<file path="config.mk">
export PLATFORM = ihp-sg13g2
export DESIGN_NAME = lsu
export DESIGN_NICKNAME = d
export VERILOG_FILES = /design/src/rtl/lsu.sv
export SDC_FILE = /design/constraint.sdc
export NUM_CORES = 1
export LEC_CHECK = 0
export BUFFER_PORTS_ARGS = -buffer_cell sg13g2_buf_2
export CAP_MARGIN = 15
export CORE_MARGIN = 22
export CORE_UTILIZATION = 56
export CTS_CLUSTER_SIZE = 4
export DETAILED_ROUTE_END_ITERATION = 6
export PLACE_DENSITY = 0.88
export SETUP_SLACK_MARGIN = 0.2
export SLEW_MARGIN = 10
export SYNTH_ARGS = -nofsm -noshare
export SYNTH_HDL_FRONTEND = slang
export SYNTH_SLANG_ARGS = --single-unit
</file>
<file path="constraint.sdc">
create_clock -name clk -period 3.4 [get_ports clk]
set_input_delay 0 -clock clk [delete_from_list [all_inputs] [get_ports clk]]
set_output_delay 0 -clock clk [all_outputs]
set_load 0.05 [all_outputs]
</file>
<file path="src/rtl/lsu.sv">
// Load/store stage: issues data-memory accesses over req/ack, aligns and extends load data, registers the writeback.
// ALU ops write back one cycle after issue; memory ops hold stall from issue until the ack edge.
module lsu #(
  parameter int WIDTH = 32
) (
  input  logic             clk,
  input  logic             rst,
  input  logic [WIDTH-1:0] alu_result,
  input  logic [WIDTH-1:0] Rd2_exe2lsu,
  input  logic [1:0]       Memtoreg_exe2lsu,
  input  logic [2:0]       Ld_cntr_exe2lsu,
  input  logic [1:0]       St_cntr_exe2lsu,
  input  logic             RegW_exe2lsu,
  input  logic [4:0]       wr_addr_exe2lsu,
  input  logic [WIDTH-1:0] mem_rdata,
  input  logic             mem_ack,
  output logic             mem_req,
  output logic             mem_we,
  output logic [WIDTH-1:0] mem_addr,
  output logic [WIDTH-1:0] mem_wdata,
  output logic [3:0]       mem_be,
  output logic             stall,
  output logic             wb_en,
  output logic [4:0]       wb_addr,
  output logic [WIDTH-1:0] wb_data,
  output logic             misalign
);

  typedef enum logic {IDLE, WAIT} state_e;

  typedef struct packed {
    logic [2:0] ld_type;
    logic [1:0] off;
    logic [4:0] rd;
    logic       wr;
  } pend_t;

  state_e           state_q, state_d;
  pend_t            pend_q, pend_d;
  logic             mem_req_q, mem_req_d;
  logic             mem_we_q, mem_we_d;
  logic [WIDTH-1:0] mem_addr_q, mem_addr_d;
  logic [WIDTH-1:0] mem_wdata_q, mem_wdata_d;
  logic [3:0]       mem_be_q, mem_be_d;
  logic             wb_en_q, wb_en_d;
  logic [4:0]       wb_addr_q, wb_addr_d;
  logic [WIDTH-1:0] wb_data_q, wb_data_d;
  logic             misalign_q, misalign_d;

  // Writeback source is implied by the op kind; Memtoreg carries no extra information here.
  logic unused_memtoreg;
  assign unused_memtoreg = ^Memtoreg_exe2lsu;

  logic             ld_valid, is_store, is_load, is_mem, aligned, rd_nonzero;
  logic [1:0]       acc_size;
  logic [1:0]       off;
  logic [3:0]       st_be;
  logic [WIDTH-1:0] st_wdata;

  always_comb begin
    off        = alu_result[1:0];
    ld_valid   = (Ld_cntr_exe2lsu != 3'd0) && (Ld_cntr_exe2lsu <= 3'd5);
    is_store   = (St_cntr_exe2lsu != 2'd0);
    is_load    = ld_valid && !is_store;
    is_mem     = ld_valid || is_store;
    rd_nonzero = (wr_addr_exe2lsu != 5'd0);
    // acc_size: 0 byte, 1 halfword, 2 word; the store type wins when both are set
    acc_size = 2'd0;
    if (is_store) begin
      acc_size = St_cntr_exe2lsu - 2'd1;
    end else begin
      case (Ld_cntr_exe2lsu)
        3'b010, 3'b101: acc_size = 2'd1;
        3'b011:         acc_size = 2'd2;
        default:        acc_size = 2'd0;
      endcase
    end
    case (acc_size)
      2'd1:    aligned = !off[0];
      2'd2:    aligned = (off == 2'b00);
      default: aligned = 1'b1;
    endcase
    case (acc_size)
      2'd0: begin
        st_be    = 4'b0001 << off;
        st_wdata = {4{Rd2_exe2lsu[7:0]}};
      end
      2'd1: begin
        st_be    = 4'b0011 << off;
        st_wdata = {2{Rd2_exe2lsu[15:0]}};
      end
      default: begin
        st_be    = 4'b1111;
        st_wdata = Rd2_exe2lsu;
      end
    endcase
  end

  // Halfwords are always 2-aligned, so a byte-granular shift serves both widths.
  logic [WIDTH-1:0] rd_shift;
  logic [WIDTH-1:0] ld_val;

  always_comb begin
    rd_shift = mem_rdata >> {pend_q.off, 3'b000};
    case (pend_q.ld_type)
      3'b001:  ld_val = {{(WIDTH-8){rd_shift[7]}}, rd_shift[7:0]};
      3'b100:  ld_val = {{(WIDTH-8){1'b0}}, rd_shift[7:0]};
      3'b010:  ld_val = {{(WIDTH-16){rd_shift[15]}}, rd_shift[15:0]};
      3'b101:  ld_val = {{(WIDTH-16){1'b0}}, rd_shift[15:0]};
      default: ld_val = rd_shift;
    endcase
  end

  always_comb begin
    state_d     = state_q;
    pend_d      = pend_q;
    mem_req_d   = mem_req_q;
    mem_we_d    = mem_we_q;
    mem_addr_d  = mem_addr_q;
    mem_wdata_d = mem_wdata_q;
    mem_be_d    = mem_be_q;
    wb_addr_d   = wb_addr_q;
    wb_data_d   = wb_data_q;
    wb_en_d     = 1'b0;
    misalign_d  = 1'b0;
    case (state_q)
      IDLE: begin
        mem_req_d = 1'b0;
        if (!is_mem) begin
          wb_en_d   = RegW_exe2lsu && rd_nonzero;
          wb_addr_d = wr_addr_exe2lsu;
          wb_data_d = alu_result;
        end else if (!aligned) begin
          misalign_d = 1'b1;
        end else begin
          state_d        = WAIT;
          mem_req_d      = 1'b1;
          mem_we_d       = is_store;
          mem_addr_d     = {alu_result[WIDTH-1:2], 2'b00};
          mem_be_d       = is_store ? st_be : 4'b1111;
          if (is_store) begin
            mem_wdata_d = st_wdata;
          end
          pend_d.ld_type = is_load ? Ld_cntr_exe2lsu : 3'b000;
          pend_d.off     = off;
          pend_d.rd      = wr_addr_exe2lsu;
          pend_d.wr      = is_load && RegW_exe2lsu && rd_nonzero;
        end
      end
      WAIT: begin
        if (mem_ack) begin
          state_d   = IDLE;
          mem_req_d = 1'b0;
          if (pend_q.wr) begin
            wb_en_d   = 1'b1;
            wb_addr_d = pend_q.rd;
            wb_data_d = ld_val;
          end
        end
      end
      default: state_d = IDLE;
    endcase
  end

  always_ff @(posedge clk or posedge rst) begin
    if (rst) begin
      state_q     <= IDLE;
      pend_q      <= '0;
      mem_req_q   <= 1'b0;
      mem_we_q    <= 1'b0;
      mem_addr_q  <= '0;
      mem_wdata_q <= '0;
      mem_be_q    <= 4'b0000;
      wb_en_q     <= 1'b0;
      wb_addr_q   <= 5'd0;
      wb_data_q   <= '0;
      misalign_q  <= 1'b0;
    end else begin
      state_q     <= state_d;
      pend_q      <= pend_d;
      mem_req_q   <= mem_req_d;
      mem_we_q    <= mem_we_d;
      mem_addr_q  <= mem_addr_d;
      mem_wdata_q <= mem_wdata_d;
      mem_be_q    <= mem_be_d;
      wb_en_q     <= wb_en_d;
      wb_addr_q   <= wb_addr_d;
      wb_data_q   <= wb_data_d;
      misalign_q  <= misalign_d;
    end
  end

  assign mem_req   = mem_req_q;
  assign mem_we    = mem_we_q;
  assign mem_addr  = mem_addr_q;
  assign mem_wdata = mem_wdata_q;
  assign mem_be    = mem_be_q;
  assign wb_en     = wb_en_q;
  assign wb_addr   = wb_addr_q;
  assign wb_data   = wb_data_q;
  assign misalign  = misalign_q;
  assign stall     = (state_q == WAIT);

endmodule
</file>
==> results.md, run 1 <==
- Num tapcells: 0
- Fin util: 84.45%
- Yosys warning count: 1
- DIE WIDTH: 184.0 µm
- Peak Freq: 465.2 MHz
- Dpl hpwl: 22,700 µm
- Area share of the largest cell type after synthesis: 53.12%
- Main flop type after synthesis: dfrbpq_1
- Number of top-level pins: 222
- Row count: 36
- Clock Tree Buf Depth: 3
- Clk_skew: 0.01238 ns
- H-tree levels: 5
- Syn Area/Cell: 19.50 µm²
- Ranking of synthesized cells by area: dfrbpq_1 (53%), mux2_1 (15%), a22oi_1 (4.3%)
- CP Max Fanout: 8
- Sequential area share after synthesis: 53.12%
- Pre-antenna DRT Iters: 4
- Vias per cell: 7.006
- Max-fanout violation count: 1
- Routability cong.: 0.5782
- Library cells used by synthesis: 37
- Setup TNS: 0 ns
- First-pass GRT wire length: 53,960 µm
- Synthesized flop and latch total: 119
- Peak VDD IR: 0.007212 V
- Clock Root Buffer: buf_8
- Routed via count: 6,712
- Vias in the first global route: 6,401
- GRT overflow: 0
- Fin. Hold Viols: 0
- Crit. End Element: flop
- Period utilisation layout: 63.23%
- Leak: 0.3753 µW
- WL/cell: 39.05 µm
- Gr usage total: 14.67%
- Final worst slack: 1.250 ns
- Clk slew on worst S/H paths: 0.02 ns
- Synth top cells by count: dfrbpq_1 (119), mux2_1 (90), nand2_1 (54)
- RSZ-0062 raised after global routing: no
- WP data required: 3.63 ns
- Antenna violations before repair: 0
- Port-buffer cells: 217
- Core area: 0.01901 mm²
- Antenna diodes: 0
- Share of cells above drive strength 1: 29.23%
- Max Cap Viol: 0
- Worst-Skew Late Latency: 0.37 ns
- Slew Limit Fails: 0
- Initial DRC Count: 857
- Hold Path Class: primary input to flop
- CP arrival: 2.38 ns
- Final ANT Viol Nets: 0
- Initial Utilization: 57.75%
- # DRC: 0
- Die Height: 184.0 µm
- Power per Cell Area: 454.4 mW/mm²
- Layout area overhead: 46.23%
- Final nets: 1,063
- Normalized max-slew margin: 73.62%
- Setup violators final: 0
- Worst Max-Slew Pin Slew: 0.6614 ns
- Post-Syn Area: 0.01098 mm²
- Worst Path Class, Setup: primary input to flop
- Sinks on the clock net: 119
- Area leader, netlist: dfrbpq_1
- Pin count of the biggest net entering global routing: 17
- CTS tree: built
- PostCTS Resize Cnt: 0
- Dpl ws: 1.483 ns
- Count leader, synth: dfrbpq_1
- Failing checks: fanout limit
- Worst setup SP type: primary input
- Post-synthesis cell count: 563
- Outcome: finished with violations
- Total CTS buffers: 49
- Tmin final: 2.150 ns
- Die ar.: 0.03386 mm²
- Final WL: 37,410 µm
- Post-CTS Setup Inserts: 0
==> registers in the layout, summed over array words and instances (netlist names) <==
register	cells
mem_we	1
wb_en	1
mem_wdata	32
stall	1
pend_q	11
mem_be	4
misalign	1
mem_req	1
wb_data	32
mem_addr	30
wb_addr	5
==> area by class of cell <==
cell class	count	area [µm²]
Clock buffer	49	1504
Tie cell	2	14.52
Multi-Input combinational cell	363	4351
Sequential cell	119	5830
Timing Repair Buffer	387	4146
Fill cell	540	2956
Clock inverter	9	48.99
Inverter	29	157.9
==> through the flow <==
step / total power, µW / instance area (µm²) / hold WS (ns) / std cells
floorplan: 4373 / 10980 / 0.07382 / 564
global placement: 4965 / 12800 / 0.1733 / 796
detailed placement: 5033 / 12800 / 0.1802 / 796
CTS: 7124 / 16040 / 0.004173 / 957
global route: 7500 / 16050 / 0.09401 / 958
finish: 7294 / 16050 / 0.1097 / 958
==> cells by family (layout without fill, tap and decap cells) <==
group / Yosys count / in the layout / share of synthesized area, %
XOR/XNOR: 2 / 2 / 0.2645
buffers and inverters: 80 / 474 / 7.191
other: 1 / 2 / 0.06613
AO/OA/AOI/OAI: 143 / 143 / 13.34
multiplexers: 100 / 100 / 16.86
flip-flops: 119 / 119 / 53.12
AND/OR/NAND/NOR: 118 / 118 / 9.158
==> what timing repair did <==
item                       in CTS  in global routing
setup endpoints to repair       0                  0
hold buffers                  103                  1
hold endpoints to repair      119                  1
==> layout by cell type, fill, tap and decap left out <==
cell type	Yosys	final
buf_2	14	217
dfrbpq_1	119	119
dlygate4sd3_1	0	104
mux2_1	90	90
buf_1	23	66
nand2_1	54	54
o21ai_1	45	45
a22oi_1	43	43
inv_1	29	38
a21oi_1	35	35
buf_8	8	33
nor2b_1	16	16
buf_16	2	16
and2_1	12	12
a21o_1	10	10
a221oi_1	9	9
mux2_2	9	9
or2_1	8	8
nor2_1	7	7
nand3_1	3	3
nor4_1	3	3
nand3b_1	2	2
nand2b_1	2	2
nor3_1	2	2
or4_1	2	2
tielo	1	2
nor2_2	1	1
nor2b_2	1	1
nand4_1	1	1
or2_2	1	1
nand2b_2	1	1
mux4_1	1	1
xnor2_1	1	1
or3_1	1	1
a21oi_2	1	1
and3_1	1	1
xor2_1	1	1
==> final timing paths <==
| kind | start | to | slack, ns | cells past startpoint |
|---|---|---|---|---|
| max in group asynchronous | rst | mem_addr[4] | 2.01 | 7 |
| setup / recovery | St_cntr_exe2lsu[0] | mem_addr[15] | 1.25 | 11 |
| hold reg to reg | wb_addr[4] | wb_addr[4] | 0.29 | 2 |
| hold / removal | mem_rdata[6] | wb_data[6] | 0.11 | 6 |
| setup reg to reg | pend_q[7] | wb_data[28] | 1.40 | 8 |
| min in group asynchronous | rst | wb_addr[2] | 0.35 | 3 |
==> worst max-delay path: stages <==
cell and delay [ns]:
dlygate4sd3_1 0.38, buf_2 0.12, buf_1 0.16, nor2_2 0.15, nand4_1 0.13, a22oi_1 0.18
nand2b_2 0.20, buf_1 0.25, buf_1 0.28, buf_1 0.29, mux2_1 0.24
==> report_power, final <==
part | total [µW] | internal (µW) | switching (µW)
Clock | 2000 | 1400 | 604
Combinational | 2420 | 833 | 1590
Sequential | 2870 | 2630 | 242
Total | 7290 | 4860 | 2430
==> layer usage <==
layer,routed length [µm],global-route usage [%],up-vias
Metal4,4082,1.948,8
Metal3,13360,18.08,532
Metal5,38,0,-
Metal2,19940,41.74,3305
Metal1,-,-,2867
No activity file was read; power rests on OpenSTA's default activity.
==> inputs of run 2 (changes only) <==
--- a/config.mk
+++ b/config.mk
@@ -5,13 +5,14 @@
 export SDC_FILE = /design/constraint.sdc
 export NUM_CORES = 1
 export LEC_CHECK = 0
+export ABC_AREA = 1
 export BUFFER_PORTS_ARGS = -buffer_cell sg13g2_buf_2
 export CAP_MARGIN = 15
 export CORE_MARGIN = 22
-export CORE_UTILIZATION = 56
+export CORE_UTILIZATION = 48
 export CTS_CLUSTER_SIZE = 4
 export DETAILED_ROUTE_END_ITERATION = 6
-export PLACE_DENSITY = 0.88
+export PLACE_DENSITY = 0.79
 export SETUP_SLACK_MARGIN = 0.2
 export SLEW_MARGIN = 10
 export SYNTH_ARGS = -nofsm -noshare
==> constraint.sdc (replaced) <==
create_clock -name clk -period 1.95 [get_ports clk]
set_input_delay 0 -clock clk [delete_from_list [all_inputs] [get_ports clk]]
set_output_delay 0 -clock clk [all_outputs]
set_load 0.05 [all_outputs]
==> run 2 against run 1 <==
  * The flow still finishes with violations (fanout limit)
  * Critical endpoint is now mem_addr[20]
  * Synthesized cell count increased by 56%
  * Global-route usage shrank 3.9 points
  * Clock skew fell by 0.0056 ns
  * Sequential power rose by 74%
  * First-iteration DRC count down 57%
  * Sequential share of layout area shrank 1.5 points
  * Utilization shrank 16 points
  * Routed wire length is 9.1% lower
==> results.md, run 2 <==
- Max Cap Viol: 0
- Yosys warning count: 1
- CTS tree: built
- Simple-Gate Fraction of Synth Area: 36.94%
- Peak Freq: 675.7 MHz
- Top delay family on crit path: buffers and inverters
- Die ar.: 0.04099 mm²
- Post-synthesis cell count: 876
- Clk slew on worst S/H paths: 0.03 ns
- Routed via count: 7,017
- Slowest CP cell: dlygate4sd3_1
- Leak: 0.6262 µW
- Main flop type after synthesis: dfrbpq_1
- Setup TNS: 0 ns
- Vias per cell: 5.538
- Vias in the first global route: 7,042
- Critical R2R Launch: stall
- Final WL: 33,990 µm
- Period utilisation layout: 75.90%
- CP Max Fanout: 8
- Area share of the largest cell type after synthesis: 48.37%
- Peak VDD IR: 0.02393 V
- Initial DRC Count: 371
- Leading cell type in the layout, fill and taps excluded: nand2_1
- First-pass GRT wire length: 50,130 µm
- Post-Syn Area: 0.01205 mm²
- Combinational family with the most area after synthesis: simple AND/OR/NAND/NOR gates
- Max-fanout violation count: 1
- Worst Path Buf+Inv: 5
- Mux share of post-synthesis cell area: 0.6021%
- Port-buffer cells: 217
- Layout area overhead: 39.09%
- Gr usage total: 10.80%
- RSZ-0062 raised after global routing: no
- Pin count of the biggest net entering global routing: 17
- Fill cells: 1,161
- WHS Path Cells: 7
- Num tapcells: 0
- # DRC: 0
- Clk_skew: 0.006814 ns
- Tmin final: 1.480 ns
- Worst Max-Slew Pin Slew: 0.2745 ns
- Ranking of synthesized cells by area: dfrbpq_1 (48%), nand2_1 (24%), nand3_1 (4.4%)
- DIE WIDTH: 202.5 µm
- Library cells used by synthesis: 24
- Hold Path Class: primary input to flop
- Die Height: 202.5 µm
- Count leader, synth: nand2_1
- Sequential area share after synthesis: 48.37%
- Complex-gate fraction of the synthesized area: 5.269%
- Failing checks: fanout limit
- Xor/xnor cell area share of the yosys netlist: 0%
- WL/cell: 26.83 µm
- Row count: 41
- Slew Limit Fails: 0
- Antenna diodes: 0
- Worst Path Class, Setup: primary input to flop
- CP max stage delay: 0.36 ns
- Final nets: 1,372
- Sinks on the clock net: 119
- Initial Utilization: 49.25%
- Worst setup SP type: primary input
- Clock Root Buffer: buf_8
- R2R Path End: wb_data[3]
- Share of cells above drive strength 1: 22.57%
- Reg2Reg Setup Slack: 0.53 ns
- Design area: 0.01677 mm²
- Total CTS buffers: 49
- Number of top-level pins: 222
- Area leader, netlist: dfrbpq_1
- GRT overflow: 0
- Synthesized flop and latch total: 119
- Crit path top cell by count: nand2_1
- Fin. Hold Viols: 0
- Cells on worst reg2reg path: 7
- H-tree levels: 5
- Routability cong.: 0.6182
- Normalized max-slew margin: 89.05%
- Pre-antenna DRT Iters: 4
- WP data required: 2.19 ns
- PostCTS Resize Cnt: 0
- Hold path start: mem_rdata[31]
- Core area: 0.02447 mm²
- Worst-Skew Late Latency: 0.36 ns
- Crit. End Element: flop
- Syn Area/Cell: 13.76 µm²
- Commonest cells after routing, fill and taps aside: nand2_1 (402), buf_2 (220), dfrbpq_1 (119)
- Power consumption: 12,750 µW
- Antenna violations before repair: 0
- Power per Cell Area: 760.5 mW/mm²
- Setup violators final: 0
- CP arrival: 1.72 ns
- Clock Tree Buf Depth: 3
- Final ANT Viol Nets: 0
- Post-Place Cell Area: 0.01389 mm²
- Synth top cells by count: nand2_1 (402), dfrbpq_1 (119), nor2_1 (65)
- Dpl hpwl: 24,730 µm
- Hold Path Sink: wb_data[31]
- Crit-path cells: dlygate4sd3_1 > buf_2 > inv_1 > nand3_1 > nand2_2 > o21ai_1 > nand2_1 > nor2b_2 > buf_1 > buf_1 > nand2_1 > nand2_1
- Outcome: finished with violations
==> run 2: cell count changes after synthesis, sizes merged, moves of 19 or more <==
cell,change
a22oi,-43
nand2,+357
nand3,+55
nand2b,+19
mux2,-95
nor2,+60
==> run 2: cell families (layout without fill, tap and decap cells) <==
family | count (synthesis) | after routing
flip-flops | 119 | 119
other | 1 | 2
buffers and inverters | 102 | 492
AO/OA/AOI/OAI | 70 | 70
multiplexers | 4 | 4
AND/OR/NAND/NOR | 580 | 580
==> run 2: how the worst max path moves through the flow <==
stage | startpoint | to | depth (start not counted) | slack [ns]
3_5_place_dp | Ld_cntr_exe2lsu[2] | mem_addr[24] | 11 | 0.52
5_1_grt | Ld_cntr_exe2lsu[2] | mem_addr[20] | 13 | 0.27
6_report | Ld_cntr_exe2lsu[2] | mem_addr[20] | 12 | 0.47
3_3_place_gp | Ld_cntr_exe2lsu[1] | mem_addr[26] | 12 | 0.56
2_1_floorplan | rst | mem_addr[10] | 1 | 0.70
4_1_cts | Ld_cntr_exe2lsu[1] | mem_addr[24] | 13 | 0.49
==> run 2: layout make-up <==
cell class / count / area, µm² / share of cell area, %
inverters: 47 / 264.9 / 1.580
tie cells: 2 / 14.52 / 0.08658
multi-input cells: 654 / 5160 / 30.78
clock buffers: 49 / 1504 / 8.972
repair buffers: 387 / 3943 / 23.52
flip-flops and latches: 119 / 5830 / 34.77
clock inverters: 9 / 48.99 / 0.2922
==> run 2: repair_timing <==
item,in CTS,in global routing
setup endpoints to repair,0,0
hold endpoints to repair,119,0
setup buffers,0,0
hold buffers,81,0
==> run 2: routing by layer <==
layer | track usage [%] | wire (µm) | vias to the layer above
Metal1 | - | - | 3605
Metal2 | 26.56 | 17330 | 3184
Metal3 | 16.83 | 14880 | 226
Metal5 | 0 | 1 | -
Metal4 | 1.018 | 1776 | 2
==> run 2: worst min-delay path, stage by stage <==
cell	delay [ns]
buf_2	0.06
inv_1	0.03
nor2_1	0.04
nand2_1	0.04
nand3_1	0.10
nand2_1	0.05
nand2_1	0.04
==> run 2: power breakdown <==
| group | switching [µW] | internal (µW) |
|---|---|---|
| Combinational | 3070 | 1300 |
| Clock | 960 | 2440 |
| Sequential | 348 | 4630 |
| Total | 4380 | 8370 |
==> run 2: through the flow <==
stage	hold WS, ns	util [%]	instances	setup WS, ns
2_1_floorplan	0.07382	-	877	0.6986
3_3_place_gp	0.1596	56.75	1128	0.5619
3_5_place_dp	0.1727	56.75	1128	0.5162
4_1_cts	0.002435	68.50	1267	0.4936
5_1_grt	0.03193	68.50	1267	0.2690
6_report	0.02629	68.50	1267	0.4700
==> inputs of run 3 (changes only) <==
==> constraint.sdc (replaced) <==
create_clock -name clk -period 1.3 [get_ports clk]
set_input_delay 0 -clock clk [delete_from_list [all_inputs] [get_ports clk]]
set_output_delay 0 -clock clk [all_outputs]
set_load 0.05 [all_outputs]
==> run 3 against run 2 <==
  * The flow still finishes with violations (fanout limit)
  * Cell count rose by 2.1%
  * First-iteration DRC count increased by 13%
  * Routed wire length rose by 1.7%
  * Worst setup slack got worse by 0.22 ns
  * Sequential power up 51%
  * Count of clock-buffer cells in the layout is the same
  * Largest cell class unchanged
==> results.md, run 3 (synthesis gave the netlist of run 2 again) <==
- Peak Freq: 949.1 MHz
- Antenna violations before repair: 0
- Max-fanout violation count: 1
- # DRC: 0
- Final WL: 34,570 µm
- Clk_skew: 0.007198 ns
- Power consumption: 19,510 µW
- WL/cell: 26.74 µm
- Layout area overhead: 42.72%
- Fill cells: 1,110
- WP data required: 1.54 ns
- GRT overflow: 0
- Max Cap Viol: 0
- Total CTS buffers: 49
- Port-buffer cells: 217
- Worst Max-Slew Pin Slew: 0.2391 ns
- Die Height: 202.5 µm
- Vias in the first global route: 7,091
- Pin count of the biggest net entering global routing: 17
- Cells on worst reg2reg path: 7
- Clock Root Buffer: buf_8
- Slowest CP cell: dfrbpq_2
- Worst-Skew Late Latency: 0.36 ns
- Worst setup SP type: flop
- Pre-antenna DRT Iters: 4
- Setup violators final: 0
- R2R Path End: mem_wdata[5]
- Failing checks: fanout limit
- DIE WIDTH: 202.5 µm
- Post-placement cell count: 1,142
- Routed via count: 7,206
- Crit. End Element: flop
- CP max stage delay: 0.22 ns
- Initial Utilization: 49.25%
- Number of top-level pins: 222
- Critical R2R Launch: stall
- Normalized max-slew margin: 90.46%
- RSZ-0062 raised after global routing: yes
- Setup TNS: 0 ns
- Antenna diodes: 0
- Die ar.: 0.04099 mm²
- Crit-path cells: buf_2 > nor2_1 > nor2b_2 > buf_2 > buf_8 > nand2_1 > nand2_1
- Row count: 41
- Final ANT Viol Nets: 0
- Clk slew on worst S/H paths: 0.02 ns
- Tmin final: 1.054 ns
- CP Max Fanout: 8
- Share of cells above drive strength 1: 26.06%
- Power per Cell Area: 1134 mW/mm²
- Worst Path Class, Setup: flop to flop
- H-tree levels: 5
- Setup crit start: stall
- Routability cong.: 0.6188
- Commonest cells after routing, fill and taps aside: nand2_1 (399), buf_2 (250), dfrbpq_1 (117)
- Leading cell type in the layout, fill and taps excluded: nand2_1
- Period utilisation layout: 81.04%
- Final nets: 1,398
- Outcome: finished with violations
- Vias per cell: 5.573
- CTS tree: built
- Initial DRC Count: 418
- Leak: 0.6125 µW
- Clock Tree Buf Depth: 3
- Peak VDD IR: 0.05033 V
- Layout Cells excl Fill: 1,293
- First-pass GRT wire length: 50,850 µm
- Slew Limit Fails: 0
- Gr usage total: 10.92%
- Core area: 0.02447 mm²
- Hold Path Class: primary input to flop
- Num tapcells: 0
- CP arrival: 1.29 ns
- Reg2Reg Setup Slack: 0.25 ns
- Critical Path Sink: mem_wdata[5]
- Dpl hpwl: 24,820 µm
- Fin. Hold Viols: 0
- Sinks on the clock net: 119
## run 3: changes by cell type in the layout (fill, tap and decap cells not counted), moves of 3 or more
cell and change:
buf_1 -15, buf_4 +3, nand2_2 +3, buf_8 +7
buf_2 +30, nand2_1 -3
## run 3: through the flow
step	cell area [µm²]	setup WS (ns)	hold slack [ns]	util, %
CTS	16990	0.1972	0.003156	69.43
detailed placement	14050	0.07018	0.1668	57.40
finish	17200	0.2464	0.002822	70.29
global route	17200	0.1738	0.01612	70.29
global placement	14050	0.1197	0.1603	57.40
floorplan	12070	0.2251	0.07385	-
## run 3: per-layer routing
metal / part of all wire [%] / wire [µm] / vias up / GRT usage (%)
Metal1: - / - / 3652 / -
Metal2: 50 / 17450 / 3293 / 27.17
Metal3: 45 / 15570 / 258 / 17.34
Metal4: 4.4 / 1534 / 3 / 0.2894
Metal5: 0.046 / 16 / - / 0
## run 3: final cells by class
type                       instances  area [µm²]  area share (%)
timing repair buffer             413        4331           25.18
clock inverter                     9       48.99          0.2848
multi-input combinational        654        5196           30.21
clock buffer                      49        1504           8.744
inverter                          47       274.0           1.593
sequential                       119        5833           33.91
tie                                2       14.52         0.08438
## run 3: how the worst min path moves through the flow
stage	startpoint	to	slack (ns)	cells past startpoint
after floorplan	mem_ack	stall	0.07	1
after global placement	mem_ack	stall	0.16	2
after detailed placement	mem_ack	stall	0.17	2
after CTS	rst	mem_wdata[14]	0.003	3
after global routing	rst	mem_wdata[14]	0.02	3
final	alu_result[0]	wb_data[0]	0.003	4
## run 3: power by group
group          switching [µW]  internal, µW  total (µW)
combinational            4650          2210        6860
clock                    1470          3660        5130
sequential                556          6950        7510
## run 3: critical path, delay by kind of cell (launching register included)
kind | cells | cell delay, ns
buffers and inverters | 3 | 0.35
DFF | 1 | 0.22
and+or+nand+nor | 4 | 0.35
## run 3: what timing repair did
action | CTS | global route
pin swaps | 2 | 2
gates cloned | 0 | 0
setup endpoints to repair | 63 | 87
hold endpoints to repair | 115 | 0
hold buffers | 82 | 0
gates resized for setup | 13 | 40
setup buffers | 3 | 8
